### src/rtl/aer_event_rx.sv
// aer_event_rx: captures one-hot AER grant pairs as timestamped events in a first-word fall-through FIFO
module aer_event_rx #(
  parameter int ROWS  = 8,
  parameter int COLS  = 8,
  parameter int TS_W  = 16,
  parameter int DEPTH = 4
) (
  input  logic                    clk_i,
  input  logic                    reset_i,
  input  logic                    enable_i,
  input  logic [ROWS-1:0]         x_gnt_i,
  input  logic [COLS-1:0]         y_gnt_i,
  output logic                    evt_valid_o,
  input  logic                    evt_ready_i,
  output logic [$clog2(ROWS)-1:0] evt_row_o,
  output logic [$clog2(COLS)-1:0] evt_col_o,
  output logic [TS_W-1:0]         evt_ts_o,
  output logic [7:0]              drop_cnt_o,
  output logic                    proto_err_o
);
  localparam int RW = $clog2(ROWS);
  localparam int CW = $clog2(COLS);
  localparam int AW = $clog2(DEPTH);
  localparam int EW = RW + CW + TS_W;
  logic [TS_W-1:0] ts;
  logic            prev_v;
  logic [ROWS-1:0] prev_x;
  logic [COLS-1:0] prev_y;
  logic [EW-1:0]   mem [DEPTH];
  logic [AW-1:0]   wp, rp;
  logic [AW:0]     cnt;
  logic            x_oh, y_oh, grant, err, new_evt, full, pop, push, drop;
  logic [RW-1:0]   row;
  logic [CW-1:0]   col;
  assign x_oh        = x_gnt_i != '0 && (x_gnt_i & (x_gnt_i - ROWS'(1))) == '0;
  assign y_oh        = y_gnt_i != '0 && (y_gnt_i & (y_gnt_i - COLS'(1))) == '0;
  assign grant       = x_oh && y_oh;
  assign err         = (x_gnt_i != '0 && !x_oh) || (y_gnt_i != '0 && !y_oh);
  assign full        = cnt == (AW+1)'(DEPTH);
  assign evt_valid_o = cnt != '0;
  assign pop         = evt_valid_o && evt_ready_i;
  assign new_evt     = !reset_i && enable_i && grant && (!prev_v || x_gnt_i != prev_x || y_gnt_i != prev_y);
  assign push        = new_evt && (!full || pop);
  assign drop        = new_evt && full && !pop;
  assign {evt_row_o, evt_col_o, evt_ts_o} = evt_valid_o ? mem[rp] : '0;
  always_comb begin
    row = '0;
    col = '0;
    for (int i = 0; i < ROWS; i++) row = x_gnt_i[i] ? row | RW'(i) : row;
    for (int i = 0; i < COLS; i++) col = y_gnt_i[i] ? col | CW'(i) : col;
  end
  always_ff @(posedge clk_i) begin
    if (push) mem[wp] <= {row, col, ts};
  end
  always_ff @(posedge clk_i) begin
    if (reset_i) begin
      ts          <= '0;
      prev_v      <= 1'b0;
      prev_x      <= '0;
      prev_y      <= '0;
      wp          <= '0;
      rp          <= '0;
      cnt         <= '0;
      drop_cnt_o  <= '0;
      proto_err_o <= 1'b0;
    end else begin
      ts          <= enable_i ? ts + TS_W'(1) : ts;
      prev_v      <= grant;
      prev_x      <= x_gnt_i;
      prev_y      <= y_gnt_i;
      wp          <= push ? wp + AW'(1) : wp;
      rp          <= pop ? rp + AW'(1) : rp;
      cnt         <= cnt + (AW+1)'(push) - (AW+1)'(pop);
      drop_cnt_o  <= (drop && drop_cnt_o != 8'hff) ? drop_cnt_o + 8'd1 : drop_cnt_o;
      proto_err_o <= proto_err_o | err;
    end
  end
endmodule

### config.mk
export PLATFORM = ihp-sg13g2
export DESIGN_NAME = aer_event_rx
export DESIGN_NICKNAME = d
export VERILOG_FILES = /design/src/rtl/aer_event_rx.sv
export SDC_FILE = /design/constraint.sdc
export NUM_CORES = 1
export LEC_CHECK = 0
export BUFFER_PORTS_ARGS = -buffer_cell sg13g2_buf_2
export CAP_MARGIN = 20
export CORE_MARGIN = 24
export CORE_UTILIZATION = 54
export CTS_CLUSTER_DIAMETER = 40
export DETAILED_ROUTE_END_ITERATION = 10
export PLACE_DENSITY = 0.78
export SLEW_MARGIN = 40
export SYNTH_ARGS = -nofsm -noshare
export SYNTH_HDL_FRONTEND = slang
export SYNTH_SLANG_ARGS = --single-unit
export TNS_END_PERCENT = 100
### constraint.sdc
create_clock -name clk_i -period 1.7 [get_ports clk_i]
set_input_delay 0.34 -clock clk_i [delete_from_list [all_inputs] [get_ports clk_i]]
set_output_delay 0.34 -clock clk_i [all_outputs]
set_load 0.01 [all_outputs]
==> run metrics, run 1 <==
share of cells above drive strength 1=17.7%; clk root buf=buf_8; Int Pwr=7.32 mW; drt drc=0; P_sw=1.31 mW; Slew Limit Headroom=77.4%; initial antenna violation count=0; clock skew=6.11 ps; # fillers=919; pins over their fanout limit=1; nets=846; die height=199 um; dpl cells=775; Clock Sink Count=139; tap cells=0; vias=4,703; Clk pwr share=46.3%; drt via density=5.63; TNS Setup=0 ps; RePlAce Congestion=0.494; Initial Util=55.5%; Die Area=39,600 um2; worst stage delay on the critical path=300 ps; Warnings, synthesis=1; routed wire length on Metal3=8430 um; failing checks=fanout limit; WL/cell=25.3 um; max cap viols=0; Longest Clk Path Bufs=3; H-tree Lvls=5; final core utilization=70.7%; total CTS buffers=49; hold crit path type=in -> reg; FF-to-FF Start=prev_y[6]; final hold vios=0; R2R Path End=mem[1][18]; Port-buffer cells=51; Post-CTS Setup Repair Bufs=0; Max Fclk=601 MHz; Setup Viol. Count Final=0; mean post-synth cell area=21.5 um2; DP HPWL=15,400 um; hold-critical path depth=2; Finished Layout Cells=835; vias in the first global route=4,911; Peak supply drop=6470 uV; Register Area=6810 um2; largest net degree at the start of global routing=17; routed length on Metal2=12,200 um; status=finished with violations; first-pass iteration count of the detailed router=4; DRT iter0 DRCs=298; Sw Ratio=15.2%; #FFs+latches synth=139; area of the multi-input gates=4750 um2; io pins=52; Detail Route Antenna Nets=0; Max Slew Vio Count=0; Worst Setup End Kind=output port; Critical-path top delay cell=dfrbpq_1; worst-path maximum fanout=7; die span in x=199 um; Reg2Reg Setup Slack=170 ps; remaining global-route overflow=0; crit path to=evt_ts_o[6]; Pleak=535 nW; Antenna Diode Count=0; measured slew at the worst slew-check pin=566 ps; register clock-pin slew on the reported worst setup and hold paths=30 ps; WL final=21,100 um; Global Route Usage Sum=7.33%; Netlist cell types=32; core area=22,200 um2; Post-Syn Area=12,300 um2; site row count=39; CP Data Arrival Time=1320 ps; TritonCTS clock tree=built; combinational share of power=1.9%; Final period util=97.8%; first-pass GRT wire length=33,100 um; minimum clock period=1660 ps; sequential fraction of the synthesis area=55.2%; Worst-Skew Late Latency=370 ps; Startpoint Class=flip-flop; synthesized instance count=573; Setup CP Type=reg -> out; Sequential Power Share=51.7%; RSZ-0062 raised after global routing=true; P per Cell Area=550 nW/um2; Critical Path RT=1360 ps; Cell Chain, Critical Path=buf_4, mux4_1, nor2b_1, buf_2; routed wl Metal4=521 um; worst r2r path cells=10; Area Overhead vs Synth=27.3%
-- synth_stat cells, drive strengths merged --
library cell	count	area, um2
or4	1	14.5
nor4	14	185
buf	63	691
a221oi	2	29.0
nand2	33	240
mux2	64	1160
and3	2	25.4
inv	12	65.3
dfrbpq	139	6810
xnor2	24	348
xor2	14	203
nor2	36	261
nand4	22	240
tiehi	1	7.26
a22oi	1	10.8
and4	3	43.5
a21o	3	39.9
and2	6	54.4
nor2b	39	354
or3	7	88.9
a21oi	14	154
o21ai	36	327
mux4	22	838
nand3	10	90.7
nor3	5	45.4
-- metrics by stage --
| step | hold slack (ps) | area (um2) | power [mW] | setup WS, ps |
|---|---|---|---|---|
| 2_1_floorplan | 262 | 13400 | 4.62 | -13.3 |
| 3_3_place_gp | 272 | 14100 | 4.65 | -116 |
| 3_5_place_dp | 278 | 14100 | 4.66 | -157 |
| 4_1_cts | 138 | 15700 | 8.66 | 17.6 |
| 5_1_grt | 134 | 15700 | 8.85 | -34.8 |
| 6_report | 151 | 15700 | 8.63 | 36.6 |
-- layout make-up --
class | count | area share, %
Sequential cell | 139 | 43.4
Multi-Input combinational cell | 358 | 30.3
Clock buffer | 49 | 9.58
Timing Repair Buffer | 127 | 9.54
Tie cell | 139 | 6.43
Inverter | 12 | 0.416
Clock inverter | 11 | 0.381
-- power groups by stage --
stage / Clock (mW) / Combinational (mW) / Sequential (mW)
floorplan: 0 / 0.120 / 4.50
global placement: 0 / 0.154 / 4.50
detailed placement: 0 / 0.159 / 4.50
CTS: 4.03 / 0.160 / 4.47
global route: 4.20 / 0.186 / 4.46
finish: 4.00 / 0.166 / 4.47
-- cell usage in the layout (no fill, tap or decap), types with 10 or more instances in the layout --
cell,synthesis,final
buf_8,6,47
nor2_1,36,36
inv_1,12,23
buf_2,2,66
nand2_1,33,33
tiehi,1,139
nor2b_1,39,39
nor4_1,11,11
xnor2_1,24,24
xor2_1,14,14
nand4_1,22,22
buf_16,1,21
o21ai_1,36,36
nand3_1,10,10
buf_1,41,37
mux2_1,64,64
dfrbpq_1,139,139
mux4_1,22,22
-- what timing repair did --
item	CTS	global route
endpoints found under the setup margin	16	19
gates resized for setup	3	1
gates cloned	0	0
hold buffers	0	0
-- sequential cells by signal (all words and copies together), names as in the netlist, named ones only --
signal	count
cnt	3
drop_cnt_o	8
mem	88
prev_v	1
prev_x	8
prev_y	8
proto_err_o	1
rp	2
ts	16
wp	2
-- worst max-delay path, delay by kind of cell, from the launching register on --
family | cells | cell delay [ps]
buffers and inverters | 2 | 310
flip-flops | 1 | 300
multiplexers | 1 | 270
AND/OR/NAND/NOR | 1 | 80
-- logic make-up after synthesis --
| group | Yosys count | synth area share (%) |
|---|---|---|
| simple gates | 178 | 13.3 |
| flops | 139 | 55.2 |
| mux | 86 | 16.2 |
| buf+inv | 75 | 6.14 |
| compound gates | 56 | 4.55 |
| xor+xnor | 38 | 4.47 |
| other cells | 1 | 0.0589 |
-- worst min-delay path by stage --
stage	endpoint	slack (ps)	startpoint
global route	prev_y[5]	130	y_gnt_i[5]
global placement	mem[2][21]	270	mem[2][21]
CTS	prev_x[3]	140	x_gnt_i[3]
floorplan	mem[1][16]	260	mem[1][16]
detailed placement	mem[1][19]	280	mem[1][19]
finish	prev_x[3]	150	x_gnt_i[3]
-- per-layer routing --
layer / global-route usage [%] / share of wire, % / vias up
Metal1: - / - / 2501
Metal2: 19.6 / 58 / 2113
Metal3: 10.7 / 40 / 89
Metal4: 0 / 2.5 / 0
Metal5: 0 / 0 / -
No activity file was read; power rests on OpenSTA's default activity.
==> run 2: changes to the inputs <==
--- a/config.mk
+++ b/config.mk
@@ -7,12 +7,14 @@
 export LEC_CHECK = 0
 export BUFFER_PORTS_ARGS = -buffer_cell sg13g2_buf_2
 export CAP_MARGIN = 20
+export CELL_PAD_IN_SITES_DETAIL_PLACEMENT = 0
+export CELL_PAD_IN_SITES_GLOBAL_PLACEMENT = 1
 export CORE_MARGIN = 24
-export CORE_UTILIZATION = 54
+export CORE_UTILIZATION = 45
 export CTS_CLUSTER_DIAMETER = 40
 export DETAILED_ROUTE_END_ITERATION = 10
-export PLACE_DENSITY = 0.78
-export SLEW_MARGIN = 40
+export PLACE_DENSITY = 0.77
+export SLEW_MARGIN = 20
 export SYNTH_ARGS = -nofsm -noshare
 export SYNTH_HDL_FRONTEND = slang
 export SYNTH_SLANG_ARGS = --single-unit
==> run 2 against run 1 <==
Net effect:
- highest routed layer unchanged
- the run still ends with fanout limit unresolved
- sequential share of layout area about the same
- non-clock buffer count up 4
- critical endpoint is now evt_ts_o[4]
- hold slack worse by 5.7 ps
- critical path depth unchanged
==> run metrics, run 2 (synthesized netlist as in run 1, its figures left out) <==
status=finished with violations; failing checks=fanout limit; TritonCTS clock tree=built; largest net degree at the start of global routing=17 (unchanged); WL final=20,500 um (-3.0%); initial antenna violation count=0 (unchanged); most frequent cells in the layout=dfrbpq_1, tiehi, buf_2; remaining global-route overflow=0 (unchanged); worst path bufs/invs=2 (unchanged); Critical Path RT=1360 ps (about the same); share of cells above drive strength 1=17.4% (-0.32 points); die height=214 um (+7.2%); Startpoint Class=flip-flop; Post-CTS Setup Repair Bufs=0 (unchanged); WHS Endpoint=prev_x[4]; final hold vios=0 (unchanged); minimum clock period=1630 ps (-30.1 ps); Setup CP Type=reg -> out; dpl cells=779 (+0.52%); Pleak=799 nW (+49%); core area=26,800 um2 (+21%); hold_sp=x_gnt_i[4]; largest register by flop count=mem; vias=4,506 (-4.2%); register clock-pin slew on the reported worst setup and hold paths=30 ps (about the same); Max Slew Vio Count=0 (unchanged); first-pass iteration count of the detailed router=4 (unchanged); Worst Setup End Kind=output port; vias in the first global route=4,928 (+0.35%); io pins=52 (unchanged); Setup Viol. Count Final=0 (unchanged); worst r2r path cells=10 (unchanged); routed wl Metal4=120 um (-77%); FF-to-FF Start=prev_y[6]; Reg2Reg Setup Slack=190 ps (+20 ps); final worst-path setup slack=66.7 ps (+30.1 ps); drt drc=0 (unchanged); RePlAce Congestion=0.495 (+0.26%); worst stage delay on the critical path=280 ps (-20 ps); final core utilization=58.5% (-12 points); Clock Sink Count=139 (unchanged); pins over their fanout limit=1 (unchanged); Cell Chain, Critical Path=buf_4, mux4_1, nor2b_1, buf_2; Initial Util=45.9% (-9.5 points); Antenna Diode Count=0 (unchanged); Global Route Usage Sum=6.28% (-1.1 points); routed length on Metal2=11,700 um (-3.8%); site row count=43 (+10%); Final Total Pwr=8.62 mW (about the same); Slew Limit Headroom=81.9% (+4.4 points); Port-buffer cells=51 (unchanged); hold crit path type=in -> reg; # fillers=1,390 (+51%); max cap viols=0 (unchanged); Post-CTS Hold Fix Bufs=0 (unchanged); post-place setup slack=-102 ps (+55.7 ps); Longest Clk Path Bufs=3 (unchanged); DRT iter0 DRCs=199 (-33%); first-pass GRT wire length=32,900 um (-0.54%); Detail Route Antenna Nets=0 (unchanged); Largest register FFs=88 (unchanged); RSZ-0062 raised after global routing=true; Critical-path top delay cell=mux4_1; tap cells=0 (unchanged); measured slew at the worst slew-check pin=455 ps (-112 ps); nets=850 (+0.47%); clock skew=7.90 ps (+1.78 ps); clk root buf=buf_8; Die Area=45,600 um2 (+15%); total CTS buffers=49 (unchanged); Finished Layout Cells=839 (+0.48%); TNS Setup=0 ps (unchanged); Final period util=96.1% (-1.8 points); worst-path maximum fanout=8 (+1); DP HPWL=15,400 um (about the same); Max Fclk=612 MHz (+1.8%); Worst-Skew Late Latency=370 ps (about the same); P per Cell Area=550 nW/um2 (about the same); hold-critical path depth=2 (unchanged); WL/cell=24.4 um (-3.4%); die span in x=214 um (+7.2%); CP Data Arrival Time=1290 ps (-30 ps); H-tree Lvls=5 (unchanged); drt via density=5.37 (-4.6%); cell family with most CP delay=buffers and inverters; routed wire length on Metal3=8670 um (+2.8%); biggest registers after layout=mem (88), ts (16); R2R Path End=drop_cnt_o[1]; Area Overhead vs Synth=27.3% (about the same); Peak supply drop=5870 uV (-9.3%)
[run 2: changes by cell type in the layout (fill, tap and decap cells not counted)]
| cell | previous run | this run |
|---|---|---|
| buf_8 | 47 | 42 |
| buf_4 | 5 | 6 |
| buf_2 | 66 | 67 |
| buf_16 | 21 | 22 |
| buf_1 | 37 | 43 |
[run 2: power by group]
group | total [mW] | switching (mW) | internal (mW)
clock network | 3.99 | 1.19 | 2.81
registers | 4.47 | 0.0111 | 4.46
logic | 0.161 | 0.103 | 0.0588
total | 8.62 | 1.30 | 7.32
[run 2: through the flow]
step                hold slack, ps  cell area [um2]
floorplan                      262            13400
global placement               271            14100
detailed placement             278            14100
CTS                            126            15700
global route                   121            15700
finish                         145            15700
[run 2: worst max-delay path by stage]
stage / endpoint / start / slack [ps] / cells past startpoint
finish: evt_ts_o[4] / flip-flop / 70 / 4
global route: evt_ts_o[4] / flip-flop / -30 / 4
CTS: evt_row_o[1] / flip-flop / 0.6 / 4
detailed placement: mem[1][20] / y_gnt_i[0] / -100 / 11
global placement: mem[1][16] / y_gnt_i[0] / -80 / 11
floorplan: mem[1][10] / x_gnt_i[5] / -10 / 10
[run 2: area by class of cell]
| type | count | area (um2) | share of cell area [%] |
|---|---|---|---|
| clock buffers | 49 | 1500 | 9.58 |
| clock inverters | 11 | 59.9 | 0.382 |
| inverters | 12 | 65.3 | 0.416 |
| multi-input cells | 358 | 4750 | 30.3 |
| flip-flops and latches | 139 | 6810 | 43.4 |
| tie cells | 139 | 1010 | 6.43 |
| repair buffers | 131 | 1490 | 9.50 |
[run 2: routing by layer]
metal / up-vias / global-route usage (%) / share of wire (%)
Metal3: 32 / 9.63 / 42
Metal2: 1977 / 16.2 / 57
Metal5: - / 0 / 0
Metal4: 0 / 0 / 0.59
Metal1: 2497 / - / -
[run 2: timing repair]
| action | in CTS | in global routing |
|---|---|---|
| resized for setup | 3 | 3 |
| setup endpoints to repair | 10 | 16 |
| gates cloned | 0 | 0 |
==> run 3: changes to the inputs <==
--- a/config.mk
+++ b/config.mk
@@ -10,10 +10,10 @@
 export CELL_PAD_IN_SITES_DETAIL_PLACEMENT = 0
 export CELL_PAD_IN_SITES_GLOBAL_PLACEMENT = 1
 export CORE_MARGIN = 24
-export CORE_UTILIZATION = 45
+export CORE_UTILIZATION = 54
 export CTS_CLUSTER_DIAMETER = 40
 export DETAILED_ROUTE_END_ITERATION = 10
-export PLACE_DENSITY = 0.77
+export PLACE_DENSITY = 0.87
 export SLEW_MARGIN = 20
 export SYNTH_ARGS = -nofsm -noshare
 export SYNTH_HDL_FRONTEND = slang
==> constraint.sdc (replaced) <==
create_clock -name clk_i -period 1.9 [get_ports clk_i]
set_input_delay 0.38 -clock clk_i [delete_from_list [all_inputs] [get_ports clk_i]]
set_output_delay 0.38 -clock clk_i [all_outputs]
set_load 0.01 [all_outputs]
==> run 3 against run 2 <==
Net effect:
- the run still ends with fanout limit unresolved
- sequential power down 11%
- power down 11%
- critical endpoint is now evt_ts_o[6]
- final area down 3.0%
- hold slack better by 34 ps
==> run metrics, run 3 (synthesized netlist as in run 1, its figures left out) <==
status=finished with violations; failing checks=fanout limit; Pleak=537 nW (-33%); Largest register FFs=88 (unchanged); first-pass iteration count of the detailed router=4 (unchanged); total CTS buffers=49 (unchanged); Setup CP Type=reg -> out; max layer used=Metal5; first-pass GRT wire length=32,300 um (-1.7%); PostCTS Resize Cnt=0 (-3); Slew Limit Headroom=81.5% (-0.37 points); vias in the first global route=4,994 (+1.3%); Max Fclk=548 MHz; Post-CTS Setup Repair Bufs=0 (unchanged); Antenna Diode Count=0 (unchanged); io pins=52 (unchanged); hold_sp=reset_i; site row count=39 (-9.3%); Area Overhead vs Synth=23.5%; Global Route Usage Sum=7.08% (+0.80 points); TritonCTS clock tree=built; max cap viols=0 (unchanged); register clock-pin slew on the reported worst setup and hold paths=30 ps (about the same); clk root buf=buf_8; Die Area=39,600 um2 (-13%); clock skew=13.9 ps (+5.97 ps); initial antenna violation count=0 (unchanged); RSZ-0062 raised after global routing=false; P per Cell Area=506 nW/um2 (-8.0%); Port-buffer cells=51 (unchanged); Final period util=96.1%; largest register by flop count=mem; Reg2Reg Setup Slack=350 ps (+160 ps); biggest registers after layout=mem (88), ts (16); final hold vios=0 (unchanged); measured slew at the worst slew-check pin=464 ps (+9.25 ps); drt via density=5.59 (+4.1%); H-tree Lvls=5 (unchanged); Peak supply drop=6460 uV (+10%); minimum clock period=1830 ps; Initial Util=55.5% (+9.5 points); worst-path maximum fanout=8 (unchanged); RePlAce Congestion=0.496 (+0.26%); Detail Route Antenna Nets=0 (unchanged); hold crit path type=in -> reg; vias=4,563 (+1.3%); Worst Setup End Kind=output port; Longest Clk Path Bufs=3 (unchanged); Worst-Skew Late Latency=370 ps (about the same); nets=827 (-2.7%); routed length on Metal2=11,300 um (-3.2%); largest net degree at the start of global routing=17 (unchanged); Critical Path RT=1520 ps (+160 ps); most frequent cells in the layout=dfrbpq_1, tiehi, mux2_1; tap cells=0 (unchanged); Max Slew Vio Count=0 (unchanged); Setup Viol. Count Final=0 (unchanged); TNS Setup=0 ps (unchanged); routed wire length on Metal3=8480 um (-2.2%); remaining global-route overflow=0 (unchanged); Finished Layout Cells=816 (-2.7%); R2R Path End=drop_cnt_o[2]; DRT iter0 DRCs=228 (+15%); routed wl Metal4=184 um (+53%); Startpoint Class=flip-flop; CP Data Arrival Time=1450 ps (+160 ps); die span in x=199 um (-6.8%); drt drc=0 (unchanged); FF-to-FF Start=prev_x[5]; core area=22,200 um2 (-17%); WHS Endpoint=prev_y[4]; hold-critical path depth=2 (unchanged); DP HPWL=14,600 um (-5.0%); WL/cell=24.5 um (+0.42%); pins over their fanout limit=1 (unchanged); share of cells above drive strength 1=16.5% (-0.86 points); die height=199 um (-6.8%); dpl cells=756 (-3.0%); Post-CTS Hold Fix Bufs=0 (unchanged); WL final=20,000 um (-2.3%); Clock Sink Count=139 (unchanged); worst r2r path cells=10 (unchanged)
-- run 3: cell types whose count changed in the layout (fill, tap and decap cells not counted), sizes merged --
cell  change
buf      -23
-- run 3: where the power goes --
group	internal (mW)	total (mW)	switching [mW]
clock network	2.51	3.56	1.05
registers	3.99	4.00	0.00993
logic	0.0468	0.139	0.0917
-- run 3: layout make-up --
cell class | count | area [um2]
clock buffers | 49 | 1500
clock inverters | 11 | 59.9
fillers | 1019 | 6990
inverters | 12 | 65.3
multi-input cells | 358 | 4750
flip-flops and latches | 139 | 6810
tie cells | 139 | 1010
repair buffers | 108 | 1030
-- run 3: stage by stage --
stage          power (mW)  util, %  setup slack (ps)  hold WS, ps  area (um2)
2_1_floorplan        4.13        -               123          262       13300
3_3_place_gp         4.16     61.5             -19.7          271       13700
3_5_place_dp         4.16     61.5             -52.1          278       13700
4_1_cts              7.73     68.5              44.7          172       15200
5_1_grt              7.91     68.5              4.88          151       15200
6_report             7.70     68.5              74.4          179       15200
-- run 3: worst max path at each step --
stage / startpoint / endpoint / slack (ps)
CTS: flip-flop / evt_ts_o[7] / 40
global route: flip-flop / evt_ts_o[4] / 5
floorplan: y_gnt_i[2] / cnt[2] / 120
finish: flip-flop / evt_ts_o[6] / 70
detailed placement: y_gnt_i[0] / drop_cnt_o[1] / -50
global placement: y_gnt_i[0] / drop_cnt_o[2] / -20
-- run 3: critical path, cell delays in order (launching register included) --
cell and delay (ps):
dfrbpq_1 310, buf_2 300, mux4_1 300, nor2b_1 80, buf_2 80
-- run 3: routing by layer --
metal   up-vias  global-route usage [%]
Metal4        3                       0
Metal5        -                       0
Metal1     2468                       -
Metal2     2045                    18.0
Metal3       47                    11.0
